The PDK used here is ASAP7 with modified .lib files: the timing, capacitance and power values were changed, while the .lef, .gds and wire RC files are unchanged. All results below are for the modified .lib, and differ from what the original PDK gives.

File: config.mk
export PLATFORM = asap7
export DESIGN_NAME = sgdh_traffic_light_monitor
export DESIGN_NICKNAME = d
export VERILOG_FILES = /design/src/rtl/sgdh_traffic_light_monitor_pkg.sv /design/src/rtl/sgdh_traffic_light_chk.sv /design/src/rtl/sgdh_traffic_light_monitor.sv
export SDC_FILE = /design/constraint.sdc
export NUM_CORES = 1
export LEC_CHECK = 0
export ABC_AREA = 1
export BC_NLDM_LIB_FILES = /design/modified/asap7sc7p5t_AO_RVT_FF_nldm_211120.lib /design/modified/asap7sc7p5t_INVBUF_RVT_FF_nldm_220122.lib /design/modified/asap7sc7p5t_OA_RVT_FF_nldm_211120.lib /design/modified/asap7sc7p5t_SIMPLE_RVT_FF_nldm_211120.lib /design/modified/asap7sc7p5t_SEQ_RVT_FF_nldm_220123.lib
export BUFFER_PORTS_ARGS = -buffer_cell BUFx3_ASAP7_75t_R
export CAP_MARGIN = 20
export CORE_MARGIN = 1.2
export CORE_UTILIZATION = 63
export CORNER = BC
export CTS_CLUSTER_DIAMETER = 25
export DETAILED_ROUTE_END_ITERATION = 8
export GPL_TIMING_DRIVEN = 0
export HOLD_SLACK_MARGIN = 12.0
export PLACE_DENSITY_LB_ADDON = 0.1
export SLEW_MARGIN = 20
export SYNTH_ARGS = -nofsm -noshare
export SYNTH_HDL_FRONTEND = slang
export SYNTH_SLANG_ARGS = --single-unit
export TNS_END_PERCENT = 20
File: constraint.sdc
# times in ps, capacitances in fF
create_clock -name clk -period 295 [get_ports clk]
set_input_delay 44.25 -clock clk [delete_from_list [all_inputs] [get_ports clk]]
set_output_delay 44.25 -clock clk [all_outputs]
set_load 1 [all_outputs]
File: src/rtl/sgdh_traffic_light_monitor_pkg.sv
// sgdh_traffic_light_monitor_pkg: light encodings, checker states, error-bit indices and helpers.
package sgdh_traffic_light_monitor_pkg;
  localparam logic [2:0] L_DARK   = 3'b000;
  localparam logic [2:0] L_GREEN  = 3'b001;
  localparam logic [2:0] L_YELLOW = 3'b010;
  localparam logic [2:0] L_RED    = 3'b100;
  localparam int E_DWELL = 0;
  localparam int E_SEQ   = 1;
  localparam int E_CODE  = 2;
  typedef enum logic [2:0] {ST_INIT, ST_RED, ST_GREEN, ST_YELLOW, ST_DARK} state_t;
  function automatic state_t to_state(logic [2:0] l);
    return l == L_RED ? ST_RED : l == L_GREEN ? ST_GREEN : l == L_YELLOW ? ST_YELLOW : ST_DARK;
  endfunction
  function automatic logic step_ok(state_t s, state_t n);
    return n == ST_DARK || (s == ST_RED && n == ST_GREEN) || (s == ST_GREEN && n == ST_YELLOW) ||
           (s == ST_YELLOW && n == ST_RED) || (s == ST_DARK && n == ST_RED);
  endfunction
  function automatic logic is_go(logic [2:0] l);
    return l == L_GREEN || l == L_YELLOW;
  endfunction
endpackage

File: src/rtl/sgdh_traffic_light_chk.sv
// sgdh_traffic_light_chk: single-channel sequence, code and dwell checker with cycle counter.
module sgdh_traffic_light_chk
  import sgdh_traffic_light_monitor_pkg::*;
#(
  parameter int unsigned RED_TIME    = 3*125000000,
  parameter int unsigned YELLOW_TIME = 1*125000000,
  parameter int unsigned GREEN_TIME  = 2*125000000,
  parameter int unsigned TOL         = 2
) (
  input  logic        clk,
  input  logic        areset,
  input  logic        mon_en,
  input  logic        clr_err,
  input  logic [2:0]  light,
  output logic [2:0]  light_q,
  output logic        active,
  output logic [2:0]  err,
  output logic [15:0] cycles
);
  state_t state, state_nxt, obs;
  logic [31:0] cnt, t;
  logic [2:0] ev;
  logic exempt, legal, chg, timed, cyc_inc;
  // mon_en is registered with the light so both describe the same sample
  always_ff @(posedge clk or negedge areset)
    if (!areset) begin
      light_q <= L_DARK;
      active  <= 1'b0;
      state   <= ST_INIT;
    end else begin
      light_q <= light;
      active  <= mon_en;
      state   <= state_nxt;
    end
  always_comb begin
    legal     = $onehot0(light_q);
    obs       = to_state(light_q);
    chg       = active && legal && obs != state;
    state_nxt = !active ? ST_INIT : chg ? obs : state;
  end
  always_comb begin
    t              = state == ST_RED ? 32'(RED_TIME) : state == ST_GREEN ? 32'(GREEN_TIME) : 32'(YELLOW_TIME);
    timed          = !exempt && (state == ST_RED || state == ST_GREEN || state == ST_YELLOW);
    ev[E_CODE]     = active && !legal;
    ev[E_SEQ]      = chg && state != ST_INIT && !step_ok(state, obs);
    // overstay fires once as the count steps past the window; exit then only checks the low side
    ev[E_DWELL]    = timed && (chg ? {1'b0, cnt} + 33'(TOL) < {1'b0, t} : active && legal && cnt == t + 32'(TOL));
    cyc_inc        = chg && state == ST_YELLOW && obs == ST_RED;
  end
  always_ff @(posedge clk or negedge areset)
    if (!areset) begin
      cnt    <= '0;
      exempt <= 1'b0;
      err    <= '0;
      cycles <= '0;
    end else begin
      cnt    <= chg ? 32'd1 : (active && legal && !(&cnt)) ? cnt + 32'd1 : cnt;
      exempt <= chg ? state == ST_INIT : exempt;
      err    <= (clr_err ? 3'b000 : err) | ev;
      cycles <= cycles + {15'd0, cyc_inc && !(&cycles)};
    end
endmodule

File: src/rtl/sgdh_traffic_light_monitor.sv
// sgdh_traffic_light_monitor: two-channel traffic light checker with cross-channel conflict flag.
module sgdh_traffic_light_monitor
  import sgdh_traffic_light_monitor_pkg::*;
#(
  parameter int unsigned RED_TIME_C0    = 3*125000000,
  parameter int unsigned YELLOW_TIME_C0 = 1*125000000,
  parameter int unsigned GREEN_TIME_C0  = 2*125000000,
  parameter int unsigned RED_TIME_C1    = 3*125000000,
  parameter int unsigned YELLOW_TIME_C1 = 1*125000000,
  parameter int unsigned GREEN_TIME_C1  = 2*125000000,
  parameter int unsigned TOL            = 2,
  parameter int          CONFLICT_CHK   = 1
) (
  input  logic        clk,
  input  logic        areset,
  input  logic        mon_en,
  input  logic        clr_err,
  input  logic [2:0]  light_c0,
  input  logic [2:0]  light_c1,
  output logic [2:0]  err_c0,
  output logic [2:0]  err_c1,
  output logic        err_conflict,
  output logic        err_any,
  output logic [15:0] cycles_c0,
  output logic [15:0] cycles_c1
);
  logic [2:0] lq0, lq1;
  logic act0, act1;
  sgdh_traffic_light_chk #(
    .RED_TIME(RED_TIME_C0), .YELLOW_TIME(YELLOW_TIME_C0), .GREEN_TIME(GREEN_TIME_C0), .TOL(TOL)
  ) u_c0 (
    .clk(clk), .areset(areset), .mon_en(mon_en), .clr_err(clr_err), .light(light_c0),
    .light_q(lq0), .active(act0), .err(err_c0), .cycles(cycles_c0)
  );
  sgdh_traffic_light_chk #(
    .RED_TIME(RED_TIME_C1), .YELLOW_TIME(YELLOW_TIME_C1), .GREEN_TIME(GREEN_TIME_C1), .TOL(TOL)
  ) u_c1 (
    .clk(clk), .areset(areset), .mon_en(mon_en), .clr_err(clr_err), .light(light_c1),
    .light_q(lq1), .active(act1), .err(err_c1), .cycles(cycles_c1)
  );
  always_ff @(posedge clk or negedge areset)
    if (!areset) err_conflict <= 1'b0;
    else err_conflict <= (clr_err ? 1'b0 : err_conflict) |
                         (CONFLICT_CHK != 0 && act0 && act1 && is_go(lq0) && is_go(lq1));
  assign err_any = |err_c0 || |err_c1 || err_conflict;
endmodule

File: asap7_excerpts/config.mk
# Excerpt of asap7/config.mk
# The design's config.mk overrides what is set with ?=.
export DONT_USE_CELLS          = *x1p*_ASAP7* *xp*_ASAP7*
export DONT_USE_CELLS          += SDF* ICG*
export PLACE_DENSITY ?= 0.60
export MIN_ROUTING_LAYER       ?= M2
export MIN_CLK_ROUTING_LAYER   ?= M4
export MAX_ROUTING_LAYER       ?= M7
File: asap7_excerpts/tech.lef
# Excerpt of asap7/lef/asap7_tech_1x_201209.lef
LAYER M2
  TYPE ROUTING ;
  DIRECTION HORIZONTAL ;
  WIDTH 0.018 ;
  PITCH 0.045 0.036 ;
END M2
LAYER M3
  TYPE ROUTING ;
  DIRECTION VERTICAL ;
  PITCH 0.036 ;
  WIDTH 0.018 ;
END M3
LAYER M4
  TYPE ROUTING ;
  DIRECTION HORIZONTAL ;
  PITCH 0.048 ;
  WIDTH 0.024 ;
END M4
LAYER M5
  TYPE ROUTING ;
  DIRECTION VERTICAL ;
  PITCH 0.048 ;
  WIDTH 0.024 ;
END M5
LAYER M6
  TYPE ROUTING ;
  DIRECTION HORIZONTAL ;
  PITCH 0.064 ;
  WIDTH 0.032 ;
END M6
LAYER M7
  TYPE ROUTING ;
  DIRECTION VERTICAL ;
  PITCH 0.064 ;
  WIDTH 0.032 ;
  TYPE ROUTING ;
  DIRECTION VERTICAL ;
END M7
# Excerpt of asap7/lef/asap7sc7p5t_28_R_1x_220121a.lef
SITE asap7sc7p5t
  CLASS CORE ;
  SIZE 0.054 BY 0.270 ;
END asap7sc7p5t
File: asap7_excerpts/setRC.tcl
# Excerpt of asap7/setRC.tcl
# kohm/um and fF/um, for estimates until the routed wires are extracted.
set_layer_rc -layer M2 -resistance 4.62311E-02 -capacitance 1.84542E-01
set_layer_rc -layer M3 -resistance 3.63251E-02 -capacitance 1.53955E-01
set_layer_rc -layer M4 -resistance 2.03083E-02 -capacitance 1.89434E-01
set_layer_rc -layer M5 -resistance 1.93005E-02 -capacitance 1.71593E-01
set_layer_rc -layer M6 -resistance 1.18619E-02 -capacitance 1.76146E-01
set_layer_rc -layer M7 -resistance 1.25311E-02 -capacitance 1.47030E-01
set_wire_rc -signal -resistance 3.23151E-02 -capacitance 1.73323E-01
set_wire_rc -clock -resistance 5.13971E-02 -capacitance 1.44549E-01
File: asap7_excerpts/modified/cells.lib
/* modified .lib (not the original values) */
/* Excerpt of the modified library that the flow read. Cells: for some kinds of gate, the type with
   the most instances after synthesis (run 1). Some cells of the worst setup path after synthesis
   (run 1) are included. Some of that path's arcs have their delay table, with only the index points
   near the path's slews and loads. The other tables are samples, cut to their first index points.
   All files have the units and conditions of the first. Everything else is left out. */
/* /design/modified/asap7sc7p5t_AO_RVT_FF_nldm_211120.lib (modified) */
library (asap7sc7p5t_AO_RVT_FF_nldm_211120) {
  delay_model : table_lookup;
  capacitive_load_unit (1,ff);
  leakage_power_unit : "1pW";
  time_unit : "1ps";
  voltage_unit : "1V";
  nom_voltage : 0.77;
  lu_table_template (delay_template_7x7_x1) {
    variable_1 : input_net_transition;
    variable_2 : total_output_net_capacitance;
  }
  cell (AO21x1_ASAP7_75t_R) {
    area : 0.08748;
    pin (Y) {
      direction : output;
      function : "(A1 * A2) + (B)";
      max_capacitance : 46.08;
      timing () {
        related_pin : "A1";
        timing_sense : positive_unate;
        timing_type : combinational;
        cell_fall (delay_template_7x7_x1) {
          index_1 ("5, 10");
          index_2 ("0.72, 1.44, 2.88");
          values ( \
            "10.8354, 12.4952, 15.3703", \
            "11.9697, 13.6285, 16.5074" \
          );
        }
      }
    }
    pin (A1) {
      direction : input;
      capacitance : 0.508407;
    }
    pin (A2) {
      direction : input;
      capacitance : 0.520022;
    }
    pin (B) {
      direction : input;
      capacitance : 0.52026;
    }
  }
  cell (AOI21x1_ASAP7_75t_R) {
    area : 0.11664;
    leakage_power () {
      value : 172.088;
    }
    pin (Y) {
      direction : output;
      function : "(!A1 * !B) + (!A2 * !B)";
      max_capacitance : 23.04;
    }
    pin (A1) {
      direction : input;
      capacitance : 1.01663;
    }
    pin (A2) {
      direction : input;
      capacitance : 0.893611;
    }
    pin (B) {
      direction : input;
      capacitance : 1.01813;
    }
  }
}
/* /design/modified/asap7sc7p5t_INVBUF_RVT_FF_nldm_220122.lib (modified) */
library (asap7sc7p5t_INVBUF_RVT_FF_nldm_211120) {
  lu_table_template (delay_template_7x7_x1) {
    variable_1 : input_net_transition;
    variable_2 : total_output_net_capacitance;
  }
  cell (BUFx2_ASAP7_75t_R) {
    area : 0.0729;
    leakage_power () {
      value : 171.348;
    }
    pin (Y) {
      direction : output;
      function : "A";
      max_capacitance : 92.16;
    }
    pin (A) {
      direction : input;
      capacitance : 0.571272;
    }
  }
  cell (BUFx6f_ASAP7_75t_R) {
    area : 0.1458;
    pin (Y) {
      direction : output;
      function : "A";
      max_capacitance : 184.32;
      timing () {
        related_pin : "A";
        timing_sense : positive_unate;
        timing_type : combinational;
        cell_fall (delay_template_7x7_x1) {
          index_1 ("5, 10, 20");
          index_2 ("2.88, 5.76, 11.52");
          values ( \
            "8.39671, 9.57096, 11.5443", \
            "9.62287, 10.7886, 12.7764", \
            "11.8372, 13.021, 14.9724" \
          );
        }
      }
    }
    pin (A) {
      direction : input;
      capacitance : 1.31983;
    }
  }
  cell (INVx1_ASAP7_75t_R) {
    area : 0.04374;
    leakage_power () {
      value : 38.161;
    }
    pin (Y) {
      direction : output;
      function : "!A";
      max_capacitance : 46.08;
    }
    pin (A) {
      direction : input;
      capacitance : 0.670042;
    }
  }
  cell (INVx5_ASAP7_75t_R) {
    area : 0.10206;
    pin (Y) {
      direction : output;
      function : "!A";
      max_capacitance : 184.32;
      timing () {
        related_pin : "A";
        timing_sense : negative_unate;
        timing_type : combinational;
        cell_fall (delay_template_7x7_x1) {
          index_1 ("20, 40, 80");
          index_2 ("2.88, 5.76, 11.52");
          values ( \
            "5.93753, 8.11768, 11.4697", \
            "7.38055, 10.3017, 14.7743", \
            "9.02772, 12.9136, 18.942" \
          );
        }
      }
    }
    pin (A) {
      direction : input;
      capacitance : 3.16385;
    }
  }
}
/* /design/modified/asap7sc7p5t_OA_RVT_FF_nldm_211120.lib (modified) */
library (asap7sc7p5t_OA_RVT_FF_nldm_211120) {
  lu_table_template (delay_template_7x7_x1) {
    variable_1 : input_net_transition;
    variable_2 : total_output_net_capacitance;
  }
  cell (OA21x2_ASAP7_75t_R) {
    area : 0.10206;
    leakage_power () {
      value : 279.407;
    }
    pin (Y) {
      direction : output;
      function : "(A1 * B) + (A2 * B)";
      max_capacitance : 92.16;
      timing () {
        related_pin : "A1";
        timing_sense : positive_unate;
        timing_type : combinational;
        cell_rise (delay_template_7x7_x1) {
          index_1 ("5, 10");
          index_2 ("1.44, 2.88");
          values ( \
            "14.3599, 16.6833", \
            "15.7017, 18.0256" \
          );
        }
      }
    }
    pin (A1) {
      direction : input;
      capacitance : 0.630724;
    }
    pin (A2) {
      direction : input;
      capacitance : 0.66146;
    }
    pin (B) {
      direction : input;
      capacitance : 0.649047;
    }
  }
}
/* /design/modified/asap7sc7p5t_SIMPLE_RVT_FF_nldm_211120.lib (modified) */
library (asap7sc7p5t_SIMPLE_RVT_FF_nldm_250407) {
  lu_table_template (delay_template_7x7) {
    variable_1 : input_net_transition;
    variable_2 : total_output_net_capacitance;
  }
  power_lut_template (power_template_7x7) {
    variable_1 : input_transition_time;
    variable_2 : total_output_net_capacitance;
  }
  cell (AND3x1_ASAP7_75t_R) {
    area : 0.08748;
    cell_leakage_power : 80.6029;
    leakage_power () {
      value : 80.6029;
    }
    pin (Y) {
      direction : output;
      function : "(A * B * C)";
      max_capacitance : 46.08;
      timing () {
        related_pin : "A";
        timing_sense : positive_unate;
        timing_type : combinational;
        cell_rise (delay_template_7x7) {
          index_1 ("5, 10");
          index_2 ("0.72, 1.44, 2.88");
          values ( \
            "17.1568, 19.9452, 24.7066", \
            "18.5246, 21.2975, 26.0515" \
          );
        }
      }
    }
    pin (A) {
      direction : input;
      capacitance : 0.601056;
    }
    pin (B) {
      direction : input;
      capacitance : 0.563451;
    }
    pin (C) {
      direction : input;
      capacitance : 0.593784;
    }
  }
  cell (MAJx2_ASAP7_75t_R) {
    area : 0.13122;
    cell_leakage_power : 292.566;
    leakage_power () {
      value : 292.566;
    }
    pin (Y) {
      direction : output;
      function : "(A * B) + (A * C) + (B * C)";
      max_capacitance : 92.16;
      timing () {
        related_pin : "A";
        timing_sense : positive_unate;
        timing_type : combinational;
        cell_rise (delay_template_7x7) {
          index_1 ("5, 10");
          index_2 ("1.44, 2.88");
          values ( \
            "16.9133, 19.53", \
            "18.3832, 20.9959" \
          );
        }
      }
    }
    pin (A) {
      direction : input;
      capacitance : 0.561076;
    }
    pin (B) {
      direction : input;
      capacitance : 1.06309;
    }
    pin (C) {
      direction : input;
      capacitance : 0.915501;
    }
  }
  cell (NAND2x1_ASAP7_75t_R) {
    area : 0.08748;
    cell_leakage_power : 126.329;
    leakage_power () {
      value : 126.329;
    }
    pin (Y) {
      direction : output;
      function : "(!A) + (!B)";
      max_capacitance : 46.08;
      internal_power () {
        related_pin : "B";
        rise_power (power_template_7x7) {
          index_1 ("5, 10, 20");
          index_2 ("0.72, 1.44, 2.88");
          values ( \
            "0.191654, 0.20954, 0.225905", \
            "0.1748, 0.190318, 0.208367", \
            "0.168841, 0.178125, 0.190579" \
          );
        }
      }
    }
    pin (A) {
      direction : input;
      capacitance : 1.19767;
    }
    pin (B) {
      direction : input;
      capacitance : 1.19941;
    }
  }
  cell (NAND3x2_ASAP7_75t_R) {
    area : 0.2916;
    pin (Y) {
      direction : output;
      function : "(!A) + (!B) + (!C)";
      max_capacitance : 92.16;
      timing () {
        related_pin : "A";
        timing_sense : negative_unate;
        timing_type : combinational;
        cell_rise (delay_template_7x7) {
          index_1 ("10, 20");
          index_2 ("2.88, 5.76");
          values ( \
            "6.90141, 9.46374", \
            "8.79625, 11.5078" \
          );
        }
      }
    }
    pin (A) {
      direction : input;
      capacitance : 3.20912;
    }
    pin (B) {
      direction : input;
      capacitance : 3.13124;
    }
    pin (C) {
      direction : input;
      capacitance : 2.9052;
    }
  }
  cell (NOR2x1_ASAP7_75t_R) {
    area : 0.08748;
    cell_leakage_power : 88.5347;
    leakage_power () {
      value : 88.5347;
    }
    pin (Y) {
      direction : output;
      function : "(!A * !B)";
      max_capacitance : 46.08;
      internal_power () {
        related_pin : "B";
        rise_power (power_template_7x7) {
          index_1 ("5, 10, 20");
          index_2 ("0.72, 1.44");
          values ( \
            "0.413772, 0.423334", \
            "0.40314, 0.41107", \
            "0.401261, 0.405285" \
          );
        }
      }
    }
    pin (A) {
      direction : input;
      capacitance : 1.08944;
    }
    pin (B) {
      direction : input;
      capacitance : 1.10419;
    }
  }
  cell (NOR2x2_ASAP7_75t_R) {
    area : 0.1458;
    pin (Y) {
      direction : output;
      function : "(!A * !B)";
      max_capacitance : 92.16;
      timing () {
        related_pin : "B";
        timing_sense : negative_unate;
        timing_type : combinational;
        cell_rise (delay_template_7x7) {
          index_1 ("5, 10");
          index_2 ("5.76, 11.52");
          values ( \
            "11.5212, 18.7736", \
            "13.002, 20.2785" \
          );
        }
      }
    }
    pin (A) {
      direction : input;
      capacitance : 2.10831;
    }
    pin (B) {
      direction : input;
      capacitance : 2.22658;
    }
  }
  cell (OR2x2_ASAP7_75t_R) {
    area : 0.08748;
    pin (Y) {
      direction : output;
      function : "(A) + (B)";
      max_capacitance : 92.16;
      timing () {
        related_pin : "B";
        timing_sense : positive_unate;
        timing_type : combinational;
        cell_fall (delay_template_7x7) {
          index_1 ("5, 10, 20, 40");
          index_2 ("1.44, 2.88");
          values ( \
            "19.1455, 22.0333", \
            "20.9045, 23.7974", \
            "24.479, 27.3557", \
            "29.9198, 32.9015" \
          );
        }
      }
    }
    pin (A) {
      direction : input;
      capacitance : 0.419107;
    }
    pin (B) {
      direction : input;
      capacitance : 0.417591;
    }
  }
  cell (OR5x1_ASAP7_75t_R) {
    area : 0.11664;
    cell_leakage_power : 143.389;
    leakage_power () {
      value : 143.389;
    }
    pin (Y) {
      direction : output;
      function : "(A) + (B) + (C) + (D) + (E)";
      max_capacitance : 46.08;
    }
    pin (A) {
      direction : input;
      capacitance : 0.414158;
    }
    pin (B) {
      direction : input;
      capacitance : 0.381409;
    }
    pin (C) {
      direction : input;
      capacitance : 0.379946;
    }
    pin (D) {
      direction : input;
      capacitance : 0.380242;
    }
    pin (E) {
      direction : input;
      capacitance : 0.410004;
    }
  }
  cell (TIEHIx1_ASAP7_75t_R) {
    area : 0.04374;
    cell_leakage_power : 1.28862;
    leakage_power () {
      value : 1.28862;
    }
    pin (H) {
      direction : output;
      function : "1";
    }
  }
  cell (XOR2x2_ASAP7_75t_R) {
    area : 0.16038;
    cell_leakage_power : 324.903;
    leakage_power () {
      value : 324.903;
    }
    pin (Y) {
      direction : output;
      function : "(A * !B) + (!A * B)";
      max_capacitance : 92.16;
      timing () {
        related_pin : "A";
        timing_sense : non_unate;
        timing_type : combinational;
        cell_rise (delay_template_7x7) {
          index_1 ("5, 10");
          index_2 ("1.44, 2.88");
          values ( \
            "19.4808, 21.6611", \
            "20.7183, 22.902" \
          );
        }
      }
    }
    pin (A) {
      direction : input;
      capacitance : 0.826536;
    }
    pin (B) {
      direction : input;
      capacitance : 0.897844;
    }
  }
}
/* /design/modified/asap7sc7p5t_SEQ_RVT_FF_nldm_220123.lib (modified) */
library (asap7sc7p5t_SEQ_RVT_FF_nldm_220123) {
  lu_table_template (delay_template_7x7) {
    variable_1 : input_net_transition;
    variable_2 : total_output_net_capacitance;
  }
  power_lut_template (passive_power_template_7x1) {
    variable_1 : input_transition_time;
  }
  cell (DFFASRHQNx1_ASAP7_75t_R) {
    area : 0.37908;
    leakage_power () {
      value : 446.17;
    }
    pin (QN) {
      direction : output;
      function : "IQN";
      max_capacitance : 46.08;
      timing () {
        related_pin : "CLK";
        timing_sense : non_unate;
        timing_type : rising_edge;
        cell_rise (delay_template_7x7) {
          index_1 ("5, 10");
          index_2 ("2.88, 5.76");
          values ( \
            "47.6946, 57.6629", \
            "49.2684, 59.2347" \
          );
        }
      }
    }
    pin (CLK) {
      direction : input;
      capacitance : 0.392459;
      internal_power () {
        when : "(!D * !RESETN * !SETN * !QN)";
        rise_power (passive_power_template_7x1) {
          index_1 ("5, 10, 20");
          values ( \
            "0.250875, 0.247245, 0.243729" \
          );
        }
      }
    }
    pin (D) {
      direction : input;
      capacitance : 0.486275;
    }
    pin (RESETN) {
      direction : input;
      capacitance : 0.626269;
    }
    pin (SETN) {
      direction : input;
      capacitance : 0.908279;
    }
    ff (IQN,IQNN) {
      clear : "!SETN";
      clocked_on : "CLK";
      next_state : "!D";
      preset : "!RESETN";
    }
  }
}
# results with the modified .lib
======== The excerpt's cells in the synthesized netlist (run 1) ========
instances and area
  library cell                   count  area of all instances (sq um)
  NAND2x1                        267    23.357
  INVx1                          169    7.392
  NOR2x1                         123    10.760
  DFFASRHQNx1                    118    44.731
  XOR2x2                         55     8.821
  AOI21x1                        53     6.182
  AO21x1                         36     3.149
  AND3x1                         33     2.887
  BUFx2                          33     2.406
  OA21x2                         25     2.552
  NOR2x2                         11     1.604
  OR5x1                          11     1.283
  OR2x2                          9      0.787
  BUFx6f                         5      0.729
  NAND3x2                        3      0.875
  MAJx2                          1      0.131
  INVx5                          1      0.102
  TIEHIx1                        1      0.044
  types not in the excerpt (24)  214    28.125
  total                          1168   145.917

======== Slew, load and delay along the worst setup path after synthesis (run 1) ========
No wires, ideal clock.
start of the path
  path type ............................... reg-to-reg
  launch clock arrival .................... 0.0 ps
arcs
  library cell  timing arc  edge in and out  input slew (ps)  fanout  output load (fF)  cell delay (ps)
  DFFASRHQNx1   CLK->QN     rise->rise       0.0              4       4.94              53.3
  NOR2x2        A->Y        rise->fall       40.4             3       4.64              19.3
  NAND2x2       B->Y        fall->rise       22.3             3       3.81              9.3
  NOR2x2        A->Y        rise->fall       11.6             7       10.43             19.2
  NAND3x2       C->Y        fall->rise       29.7             5       8.72              18.4
  INVx6         A->Y        rise->fall       24.6             4       6.51              8.3
  NAND3x2       A->Y        fall->rise       10.1             4       4.64              8.5
  INVx3         A->Y        rise->fall       15.9             2       1.02              4.5
  AO21x1        A1->Y       fall->fall       5.1              1       1.32              12.2
  BUFx6f        A->Y        fall->fall       7.6              6       6.10              10.3
  NOR2x2        B->Y        fall->rise       6.2              9       10.56             17.9
  INVx5         A->Y        rise->fall       33.1             8       5.19              9.0
  OR2x2         B->Y        fall->fall       11.2             1       1.29              21.0
  INVx2         A->Y        fall->rise       9.1              2       1.73              5.8
  OA21x2        A1->Y       rise->rise       6.9              1       0.49              13.3
at the end point
  arrival ................................. 230.4 ps
  data required time ...................... 280.0 ps
  path slack .............................. 49.6 ps

# results with the modified .lib
==> results of run 1 <==
==> sequential cells by signal, summed over array words and instances, names as in the netlist <==
signal,flops
u_c0.state,3
u_c1.err,3
u_c0.cycles,16
u_c1.state,3
u_c0.cnt,32
u_c0.light_q,3
u_c1.cycles,16
u_c1.light_q,3
u_c1.active,1
u_c0.err,3
u_c1.exempt,1
err_conflict,1
u_c0.exempt,1
u_c1.cnt,32
==> per-layer routing <==
layer / global-route usage / vias to the layer above / routed length [um]
M1: - / 4047 / -
M2: 0.2708 / 5844 / 1065
M3: 0.2725 / 571 / 1666
M4: 0.02205 / 66 / 251
M5: 0.01783 / 0 / 52
M6: 0 / 0 / 0
M7: 0 / - / 0
==> report_power, final <==
group	switching [W]	leakage [nW]	internal [W]	total (W)
registers	0.0000402	28.3	0.000307	0.000347
logic	0.000235	136	0.000117	0.000352
clock network	0.000304	10.4	0.000514	0.000818
==> final cells by class <==
type,instances,area [um2],area share
tie cells,118,5.161,0.03071
inverters,179,8.136,0.04841
clock inverters,12,2.624,0.01562
plain buffers,45,3.776,0.02247
multi-input cells,825,89.23,0.5310
well taps,110,3.208,0.01909
flip-flops and latches,118,44.73,0.2662
clock buffers,20,4.680,0.02785
repair buffers,76,6.503,0.03870
==> worst paths after layout <==
| path | startpoint | end | depth (start not counted) |
|---|---|---|---|
| worst max-delay path | u_c0.cnt[6] | u_c0.cnt[22] | 14 |
| worst min-delay path | areset | u_c0.exempt | 3 |
| worst max register to register | u_c0.cnt[6] | u_c0.cnt[22] | 14 |
| worst min register to register | u_c1.exempt | u_c1.exempt | 1 |
| max in group asynchronous | areset | u_c1.cnt[14] | 4 |
| min in group clk | clr_err | u_c0.err[2] | 4 |
==> layout by cell type, fill, tap and decap left out, types with 6 or more instances in the layout <==
cell type,synthesis,final
OA211x2,13,13
NOR2x1,123,123
NAND2x1,267,267
OR2x2,9,9
NAND3x1,74,74
AOI21x1,53,53
AOI211x1,8,8
OR5x1,11,11
XOR2x2,55,55
OR4x1,10,10
DFFASRHQNx1,118,118
BUFx2,33,59
INVx6,1,6
AND3x1,33,33
BUFx10,0,16
NOR2x2,11,11
OA21x2,25,25
INVx1,169,169
NOR3x1,6,6
AO21x1,36,36
AND4x1,8,8
AO32x1,12,12
OAI21x1,23,23
BUFx3,6,55
AND5x1,6,6
TIEHIx1,1,118
AO22x1,7,7
AND2x2,14,14
==> cells by family (layout without fill, tap and decap cells) <==
group	Yosys count	count (layout)	synth area share
and+or+nand+nor	585	585	0.4066
buffers and inverters	224	332	0.08163
AOI/OAI and AO/OA	183	183	0.1425
DFF	118	118	0.3066
xor gates and xnor gates	56	56	0.06155
adders and majority gates	1	1	0.0008993
other	1	118	0.0002998
==> stage by stage <==
step / worst slack (ps) / total power (W)
floorplan: 49.56 / 0.0006269
global placement: 27.75 / 0.0006849
detailed placement: 26.21 / 0.0006903
CTS: 23.90 / 0.001518
global route: 9.170 / 0.001557
finish: 17.27 / 0.001518
==> critical path, cell delays in order (launching register included) <==
cell and delay [ps]:
DFFASRHQNx1 60, NOR2x2 21, NAND2x2 9, NOR2x2 18
NAND3x2 20, INVx6 9, NAND3x2 10, INVx3 5
AO21x1 12, BUFx6f 11, NOR2x2 20, INVx5 11
OR2x2 23, INVx2 6, OA21x2 14
==> impl_metrics.env, run 1 <==
export IMPL_synthTopCellsByCount="267 x NAND2x1, 169 x INVx1, 123 x NOR2x1"
export IMPL_crit_path_start_kind="flip-flop"
export IMPL_routed_wl_um=3035
export IMPL_max_slew_margin=0.7090
export IMPL_tritoncts="done"
export IMPL_drv_slew=0
export IMPL_fin_cells=1503
export IMPL_yosys_register_bits=118
export IMPL_htreeDepth=4
export IMPL_setup_viol=0
export IMPL_crit_type="reg -> reg"
export IMPL_maxCapViolCount=0
export IMPL_place_congestion=0.6088
export IMPL_cp_end_kind="flip-flop"
export IMPL_utilization=0.7458
export IMPL_clockRootBuffer="BUFx4"
export IMPL_cts_sinks=118
export IMPL_fillCellCount=1170
export IMPL_grt_ovfl_total=0
export IMPL_num_vias=10528
export IMPL_yosys_cell_types_count=42
export IMPL_hold_slack_ps=13.83
export IMPL_globalRouteTotalUtil=0.1210
export IMPL_final_area_um2=168.0
export IMPL_tns_ps=0
export IMPL_ctsResizeCount=0
export IMPL_fmax_ghz=3.601
export IMPL_hp_class="in -> async"
export IMPL_postRouteAntennaNets=0
export IMPL_ios=50
export IMPL_area_growth_synth_to_final_pct=15.17
export IMPL_grt_max_degree=76
export IMPL_max_vdd_ir_drop_mv=6.121
export IMPL_worstPathRequired_ps=323
export IMPL_hold_buffers=26
export IMPL_fin_crit_ps=277.7
export IMPL_synth_largest_area_cell="DFFASRHQNx1"
export IMPL_async_flop_share=1.000
export IMPL_timing_final_crit_share=0.9415
export IMPL_power_per_cell_area_mw_per_mm2=9031
export IMPL_placeableCoreArea_um2=225.3
export IMPL_synthTopCellsByArea="DFFASRHQNx1 31%, NAND2x1 16%, NAND3x1 8.1%"
export IMPL_grt_setup_unrepaired="no"
export IMPL_clk_latency_ps=44
export IMPL_yosysMostFrequentCell="NAND2x1"
export IMPL_yosys_warnings=1
export IMPL_routedWlPerCell_um=2.019
export IMPL_nNetsFinal=1390
export IMPL_r2r_setup_slack_ps=17
export IMPL_antennaDiodeCount=0
export IMPL_synth_cells=1168
export IMPL_netlist_area_um2=145.9
export IMPL_drc=0
export IMPL_drt_pass1_iter_count=4
export IMPL_avgViaCountPerCell=7.005
export IMPL_hold_viol=0
export IMPL_status="finished clean"
export IMPL_crit_fanout=9
export IMPL_die_area_um2=310.4
export IMPL_worst_pin_slew_ps=93.12
export IMPL_clk_pin_slew_ps=10
export IMPL_drive_gt1_frac=0.2154
export IMPL_crit_arrival_ps=306
export IMPL_cts_buffer_depth=2
export IMPL_dpl_cell_count=1445
export IMPL_hpwl_um=2310
export IMPL_die_h_um=17.62
export IMPL_drt_iter0_drc=170
export IMPL_leakage_nw=174.7
export IMPL_fin_skew_ps=4.191
export IMPL_io_buffers=49
export IMPL_cts_made_buffers=17
export IMPL_cts_setup_buffers=0
export IMPL_rows=55
export IMPL_grt_pass1_wl_um=4813
export IMPL_initial_core_util=0.6476
export IMPL_synthFlopType="DFFASRHQNx1"
export IMPL_syn_avg_cell_area_um2=0.1249
export IMPL_dpl_instance_area_um2=158.8
export IMPL_yosysTopAreaCellShare=0.3066
export IMPL_grt_pass1_vias=9547
export IMPL_die_w_um=17.62
export IMPL_ys_seq_area_frac=0.3066
Power figures use the tool's default switching activity.
==> run 2, diff against run 1 <==
--- a/config.mk
+++ b/config.mk
@@ -5,12 +5,11 @@
 export SDC_FILE = /design/constraint.sdc
 export NUM_CORES = 1
 export LEC_CHECK = 0
-export ABC_AREA = 1
 export BC_NLDM_LIB_FILES = /design/modified/asap7sc7p5t_AO_RVT_FF_nldm_211120.lib /design/modified/asap7sc7p5t_INVBUF_RVT_FF_nldm_220122.lib /design/modified/asap7sc7p5t_OA_RVT_FF_nldm_211120.lib /design/modified/asap7sc7p5t_SIMPLE_RVT_FF_nldm_211120.lib /design/modified/asap7sc7p5t_SEQ_RVT_FF_nldm_220123.lib
 export BUFFER_PORTS_ARGS = -buffer_cell BUFx3_ASAP7_75t_R
 export CAP_MARGIN = 20
 export CORE_MARGIN = 1.2
-export CORE_UTILIZATION = 63
+export CORE_UTILIZATION = 62
 export CORNER = BC
 export CTS_CLUSTER_DIAMETER = 25
 export DETAILED_ROUTE_END_ITERATION = 8
# results with the modified .lib
==> run 2 against run 1 <==
  * Clock power down 16%
  * Final cell count fell by 9.7%
  * The run now ends with setup timing unresolved
  * Die area down 12%
  * Non-clock buffer count up 106
  * Worst hold slack improved by 0.26 ps
  * Sequential share of layout area is 2.7 points higher
  * Maximum frequency is 13% lower
  * Clock-buffer cell count up 7
==> impl_metrics.env, run 2 <==
export IMPL_status="finished, violations left"
export IMPL_violations="setup timing"
export IMPL_max_vdd_ir_drop_mv=4.178
export IMPL_clk_pin_slew_ps=8
export IMPL_cp_end_kind="flip-flop"
export IMPL_grt_max_degree=69
export IMPL_crit_path_cell_trace="BUFx6f > OR5x1 > OR4x1 > OR4x1 > BUFx3 > OR2x6 > XNOR2x1 > OR5x1 > OR5x1 > AO32x1 > AO31x2"
export IMPL_fmax_ghz=3.144
export IMPL_timing_final_ws_setup_ps=-23.11
export IMPL_place_congestion=0.6220
export IMPL_die_w_um=16.56
export IMPL_critPathBufInv=2
export IMPL_power_per_cell_area_mw_per_mm2=8233
export IMPL_crit_type="reg -> reg"
export IMPL_postRouteAntennaNets=0
export IMPL_drt_pass1_iter_count=4
export IMPL_yosys_register_bits=118
export IMPL_die_area_um2=274.2
export IMPL_timing_final_crit_share=1.078
export IMPL_placeableCoreArea_um2=194.1
export IMPL_routed_wl_um=2953
export IMPL_max_slew_margin=0.7272
export IMPL_layout_commonest_cell="BUFx3"
export IMPL_grt_pass1_wl_um=4518
export IMPL_synthTopCellsByCount="118 x DFFASRHQNx1, 108 x INVx1, 65 x AND3x1"
export IMPL_rows=51
export IMPL_nNetsFinal=1254
export IMPL_yosysTopAreaCellShare=0.3599
export IMPL_crit_fanout=3
export IMPL_hold_viol=0
export IMPL_total_power_w=0.001258
export IMPL_netlist_area_um2=124.3
export IMPL_yosys_warnings=1
export IMPL_worstPathRequired_ps=332
export IMPL_syn_avg_cell_area_um2=0.1318
export IMPL_grt_setup_unrepaired="yes"
export IMPL_m3_length_um=1447
export IMPL_synth_cells=943
export IMPL_final_cell_mix="155 x BUFx3, 118 x DFFASRHQNx1, 118 x TIEHIx1"
export IMPL_clk_latency_ps=44
export IMPL_area_growth_synth_to_final_pct=22.94
export IMPL_num_vias=10578
export IMPL_initial_core_util=0.6404
export IMPL_drc=0
export IMPL_fin_skew_ps=3.615
export IMPL_synthTopCellsByArea="DFFASRHQNx1 36%, XNOR2x2 5.3%, AND3x1 4.6%"
export IMPL_grt_pass1_vias=9090
export IMPL_grt_ovfl_total=0
export IMPL_crit_arrival_ps=355
export IMPL_top_regs="u_c0.cnt: 32 flops, u_c1.cnt: 32 flops"
export IMPL_cpMaxStageDelayCell="OR5x1"
export IMPL_m4_length_um=427
export IMPL_synthFlopType="DFFASRHQNx1"
export IMPL_io_buffers=49
export IMPL_async_flop_share=1.000
export IMPL_hp_class="in -> reg"
export IMPL_tns_ps=-174.6
export IMPL_htreeDepth=4
export IMPL_avgViaCountPerCell=7.795
export IMPL_maxUsedRoutingLayer="M5"
export IMPL_yosysMostFrequentCell="DFFASRHQNx1"
export IMPL_die_h_um=16.56
export IMPL_leakage_nw=194.5
export IMPL_drv_slew=0
export IMPL_synth_largest_area_cell="DFFASRHQNx1"
export IMPL_ios=50
export IMPL_clockRootBuffer="BUFx4"
export IMPL_antennaDiodeCount=0
export IMPL_utilization=0.7872
export IMPL_crit_top_cell="OR5x1"
export IMPL_ys_seq_area_frac=0.3599
export IMPL_cts_made_buffers=17
export IMPL_yosys_cell_types_count=42
export IMPL_cpPeakStageDelay_ps=44
export IMPL_cts_buffer_depth=2
export IMPL_critPathLaunch="u_c0.cnt[15]"
export IMPL_crit_path_start_kind="flip-flop"
export IMPL_setup_viol=17
export IMPL_holdCritStartpoint="clr_err"
export IMPL_fin_crit_ps=318.1
export IMPL_drt_iter0_drc=307
export IMPL_r2r_start="u_c0.cnt[15]"
export IMPL_hpwl_um=1977
export IMPL_maxCapViolCount=0
export IMPL_tritoncts="done"
export IMPL_cts_sinks=118
export IMPL_drive_gt1_frac=0.3737
export IMPL_cp_top_family="simple AND/OR/NAND/NOR gates"
export IMPL_globalRouteTotalUtil=0.1235
export IMPL_worst_pin_slew_ps=87.28
export IMPL_place_ws_ps=-53.16
export IMPL_routedWlPerCell_um=2.176
export IMPL_wl_m2_um=1014
run 2: path summary, 6_finish.rpt:
path	cells after the start	slack, ps	endpoint
min in group asynchronous	3	18	u_c0.cycles[14]
setup / recovery	11	-23	u_c0.err[0]
setup reg to reg	11	-23	u_c0.err[0]
hold / removal	3	14	u_c1.err[2]
hold reg to reg	1	39	u_c1.exempt
max in group asynchronous	4	220	u_c1.cnt[11]
run 2: layout make-up:
class                   instances  area, um2
inverters                     109      4.841
tie cells                     118      5.161
plain buffers                  59      4.899
clock inverters                 3     0.2479
well taps                     102      2.974
clock buffers                  27      4.680
multi-input cells             653      70.51
flip-flops and latches        118      44.73
repair buffers                168      14.74
fillers                       986      41.29
run 2: metal layers:
metal  GRT usage  vias to the layer above
M1             -                     3825
M2        0.2930                     5751
M3        0.2447                      931
M4       0.03867                       71
M5       0.02706                        0
M6             0                        0
M7             0                        -
run 2: kinds of logic (layout without fill, tap and decap cells):
| group | after synthesis | in the layout | share of synthesized area |
|---|---|---|---|
| and+or+nand+nor | 390 | 390 | 0.2966 |
| other | 1 | 118 | 0.0003519 |
| DFF | 118 | 118 | 0.3599 |
| AOI/OAI and AO/OA | 202 | 202 | 0.1895 |
| buffers and inverters | 171 | 366 | 0.07672 |
| xor gates and xnor gates | 53 | 53 | 0.06851 |
| adders and majority gates | 8 | 8 | 0.008447 |
run 2: repair_timing:
item                       CTS  global route
gates cloned                 0             0
resized for setup           21             7
hold buffers                21             4
setup endpoints to repair   58            25
hold endpoints to repair    60             4
setup buffers               55            38
pin swaps                   41            39
run 2: report_power, final:
group / switching (W) / leakage [nW] / internal (W)
logic: 0.000144 / 157 / 0.000115
clock network: 0.000222 / 8.69 / 0.000466
registers: 0.0000168 / 28.3 / 0.000295
run 2: stage by stage:
| step | instance area, um2 | hold slack (ps) | instances |
|---|---|---|---|
| after floorplan | 129.6 | 26.84 | 1060 |
| after global placement | 136.8 | 37.68 | 1211 |
| after detailed placement | 137.1 | 38.31 | 1212 |
| after CTS | 149.0 | 12.14 | 1315 |
| after global routing | 152.8 | 12.57 | 1357 |
| final | 152.8 | 14.10 | 1357 |
run 2: worst register-to-register path, stage delays in order, from the launching register on:
cell and delay [ps]:
DFFASRHQNx1 42, BUFx6f 12, OR5x1 44, OR4x1 38
OR4x1 33, BUFx3 11, OR2x6 21, XNOR2x1 11
OR5x1 36, OR5x1 36, AO32x1 19, AO31x2 10
==> run 3, diff against run 2 <==
--- a/config.mk
+++ b/config.mk
@@ -9,7 +9,7 @@
 export BUFFER_PORTS_ARGS = -buffer_cell BUFx3_ASAP7_75t_R
 export CAP_MARGIN = 20
 export CORE_MARGIN = 1.2
-export CORE_UTILIZATION = 62
+export CORE_UTILIZATION = 32
 export CORNER = BC
 export CTS_CLUSTER_DIAMETER = 25
 export DETAILED_ROUTE_END_ITERATION = 8
# results with the modified .lib
==> run 3 against run 2 <==
  * The flow still finishes with violations (setup timing)
  * Global-route usage decreased by 4.0 points
  * Critical path depth unchanged
  * Die area increased by 78%
  * Worst setup slack improved by 2.1 ps
  * Clock power increased by 28%
  * Cell area increased by 1.7%
  * Combinational power about the same
  * Wire length increased by 12%
  * Power increased by 16%
  * Via count decreased by 2.3%
  * First-iteration DRC count decreased by 7.8%
  * Non-clock buffer count decreased by 4
  * Highest routed layer unchanged
==> impl_metrics.env, run 3 (same netlist as run 2, synthesis figures left out) <==
export IMPL_place_congestion=0.5743
export IMPL_clk_latency_ps=45
export IMPL_cp_end_kind="flip-flop"
export IMPL_max_vdd_ir_drop_mv=4.603
export IMPL_violations="setup timing"
export IMPL_timing_final_crit_share=1.071
export IMPL_rows=72
export IMPL_busiest_layer="M2"
export IMPL_setup_viol=14
export IMPL_r2r_setup_slack_ps=-21
export IMPL_nNetsFinal=1250
export IMPL_postRouteAntennaNets=0
export IMPL_drive_gt1_frac=0.3727
export IMPL_cts_sinks=118
export IMPL_crit_top_cell="OR5x1"
export IMPL_worstPathRequired_ps=335
export IMPL_utilization=0.4065
export IMPL_hpwl_um=2345
export IMPL_placeableCoreArea_um2=382.1
export IMPL_drc=0
export IMPL_die_h_um=22.11
export IMPL_tritoncts="done"
export IMPL_globalRouteTotalUtil=0.08309
export IMPL_antennaDiodeCount=0
export IMPL_io_buffers=49
export IMPL_ff2ff_path_depth=11
export IMPL_hold_viol=0
export IMPL_cts_made_buffers=17
export IMPL_crit_path_cell_trace="BUFx6f > OR5x1 > OR4x1 > OR4x1 > BUFx3 > OR2x6 > XNOR2x1 > OR5x1 > OR5x1 > AO32x1 > AO31x2"
export IMPL_grt_max_degree=53
export IMPL_die_w_um=22.11
export IMPL_initial_core_util=0.3252
export IMPL_whs_path_depth=4
export IMPL_crit_arrival_ps=356
export IMPL_clk_pin_slew_ps=8
export IMPL_grt_pass1_wl_um=5084
export IMPL_worst_pin_slew_ps=93.92
export IMPL_globalRoutem4Util=0.02126
export IMPL_leakage_nw=196.5
export IMPL_grt_setup_unrepaired="yes"
export IMPL_grt_ovfl_total=0
export IMPL_m2_usage=0.2091
export IMPL_area_growth_synth_to_final_pct=24.98
export IMPL_power_per_cell_area_mw_per_mm2=9362
export IMPL_layout_commonest_cell="BUFx3"
export IMPL_routed_wl_um=3320
export IMPL_max_slew_margin=0.7065
export IMPL_routedWlPerCell_um=2.377
export IMPL_drv_slew=0
export IMPL_crit_fanout=5
export IMPL_grt_pass1_vias=9035
export IMPL_status="finished, violations left"
export IMPL_m3_usage=0.1577
export IMPL_avgViaCountPerCell=7.399
export IMPL_fin_crit_ps=316.0
export IMPL_drt_pass1_iter_count=3
export IMPL_tns_ps=-68.76
export IMPL_clockRootBuffer="BUFx4"
export IMPL_die_area_um2=488.7
export IMPL_crit_type="reg -> reg"
export IMPL_ios=50
export IMPL_cpMaxStageDelayCell="OR5x1"
export IMPL_timing_final_ws_setup_ps=-20.98
export IMPL_htreeDepth=4
export IMPL_fin_skew_ps=4.334
export IMPL_maxCapViolCount=0
export IMPL_final_cell_mix="150 x BUFx3, 118 x DFFASRHQNx1, 118 x TIEHIx1"
export IMPL_place_ws_ps=-61.59
export IMPL_cts_buffer_depth=2
export IMPL_cpPeakStageDelay_ps=46
export IMPL_hp_class="in -> reg"
export IMPL_num_vias=10336
export IMPL_top_regs="u_c0.cnt: 32 flops, u_c1.cnt: 32 flops"
export IMPL_crit_path_start_kind="flip-flop"
export IMPL_drt_iter0_drc=283
export IMPL_fmax_ghz=3.165
[run 3: cell count changes in the layout (fill, tap and decap cells not counted), sizes merged]
cell	delta
BUF	-4
INV	+2
[run 3: cell type report]
cell class / instances / area (um2)
fillers: 2054 / 226.8
clock buffers: 27 / 5.963
tie cells: 118 / 5.161
clock inverters: 5 / 0.4228
inverters: 109 / 4.826
plain buffers: 59 / 4.855
well taps: 144 / 4.199
flip-flops and latches: 118 / 44.73
multi-input cells: 653 / 70.49
repair buffers: 164 / 14.67
[run 3: metal layers]
metal,wire length [um],vias up
M7,0,-
M6,0,0
M5,57,0
M4,235,55
M3,1552,483
M2,1473,5980
M1,-,3818
[run 3: worst paths after layout]
kind | from | to
min in group asynchronous | areset | u_c1.cnt[4]
hold / removal | clr_err | u_c0.err[0]
setup / recovery | u_c0.cnt[15] | u_c0.err[0]
hold reg to reg | u_c1.exempt | u_c1.exempt
max in group asynchronous | areset | u_c0.cycles[7]
setup reg to reg | u_c0.cnt[15] | u_c0.err[0]
[run 3: stage by stage]
step	std cells	hold slack, ps	power [W]	instance area (um2)
global placement	1253	37.57	0.0005249	138.0
detailed placement	1255	38.38	0.0005285	138.7
global route	1397	14.76	0.001503	155.3
finish	1397	16.11	0.001454	155.3
floorplan	1060	26.84	0.0004735	129.6
CTS	1370	12.73	0.001458	152.7
[run 3: power by group]
part           leakage (nW)  internal (W)  switching [W]
clock network          11.7      0.000628       0.000254
registers              28.3      0.000295      0.0000164
logic                   156      0.000118       0.000144
total                   197       0.00104       0.000414
[run 3: repair_timing]
item | CTS | global route
setup buffers | 59 | 28
endpoints found under the setup margin | 67 | 31
endpoints found under the hold margin | 36 | 0
gates resized for setup | 27 | 6
hold buffers | 26 | 0
pin swaps | 47 | 31
[run 3: worst max-delay path, delay by kind of cell (launching register included)]
family	cells	cell delay, ps
compound gates	2	28
xor+xnor	1	11
buf+inv	2	23
simple gates	6	206
flops	1	42
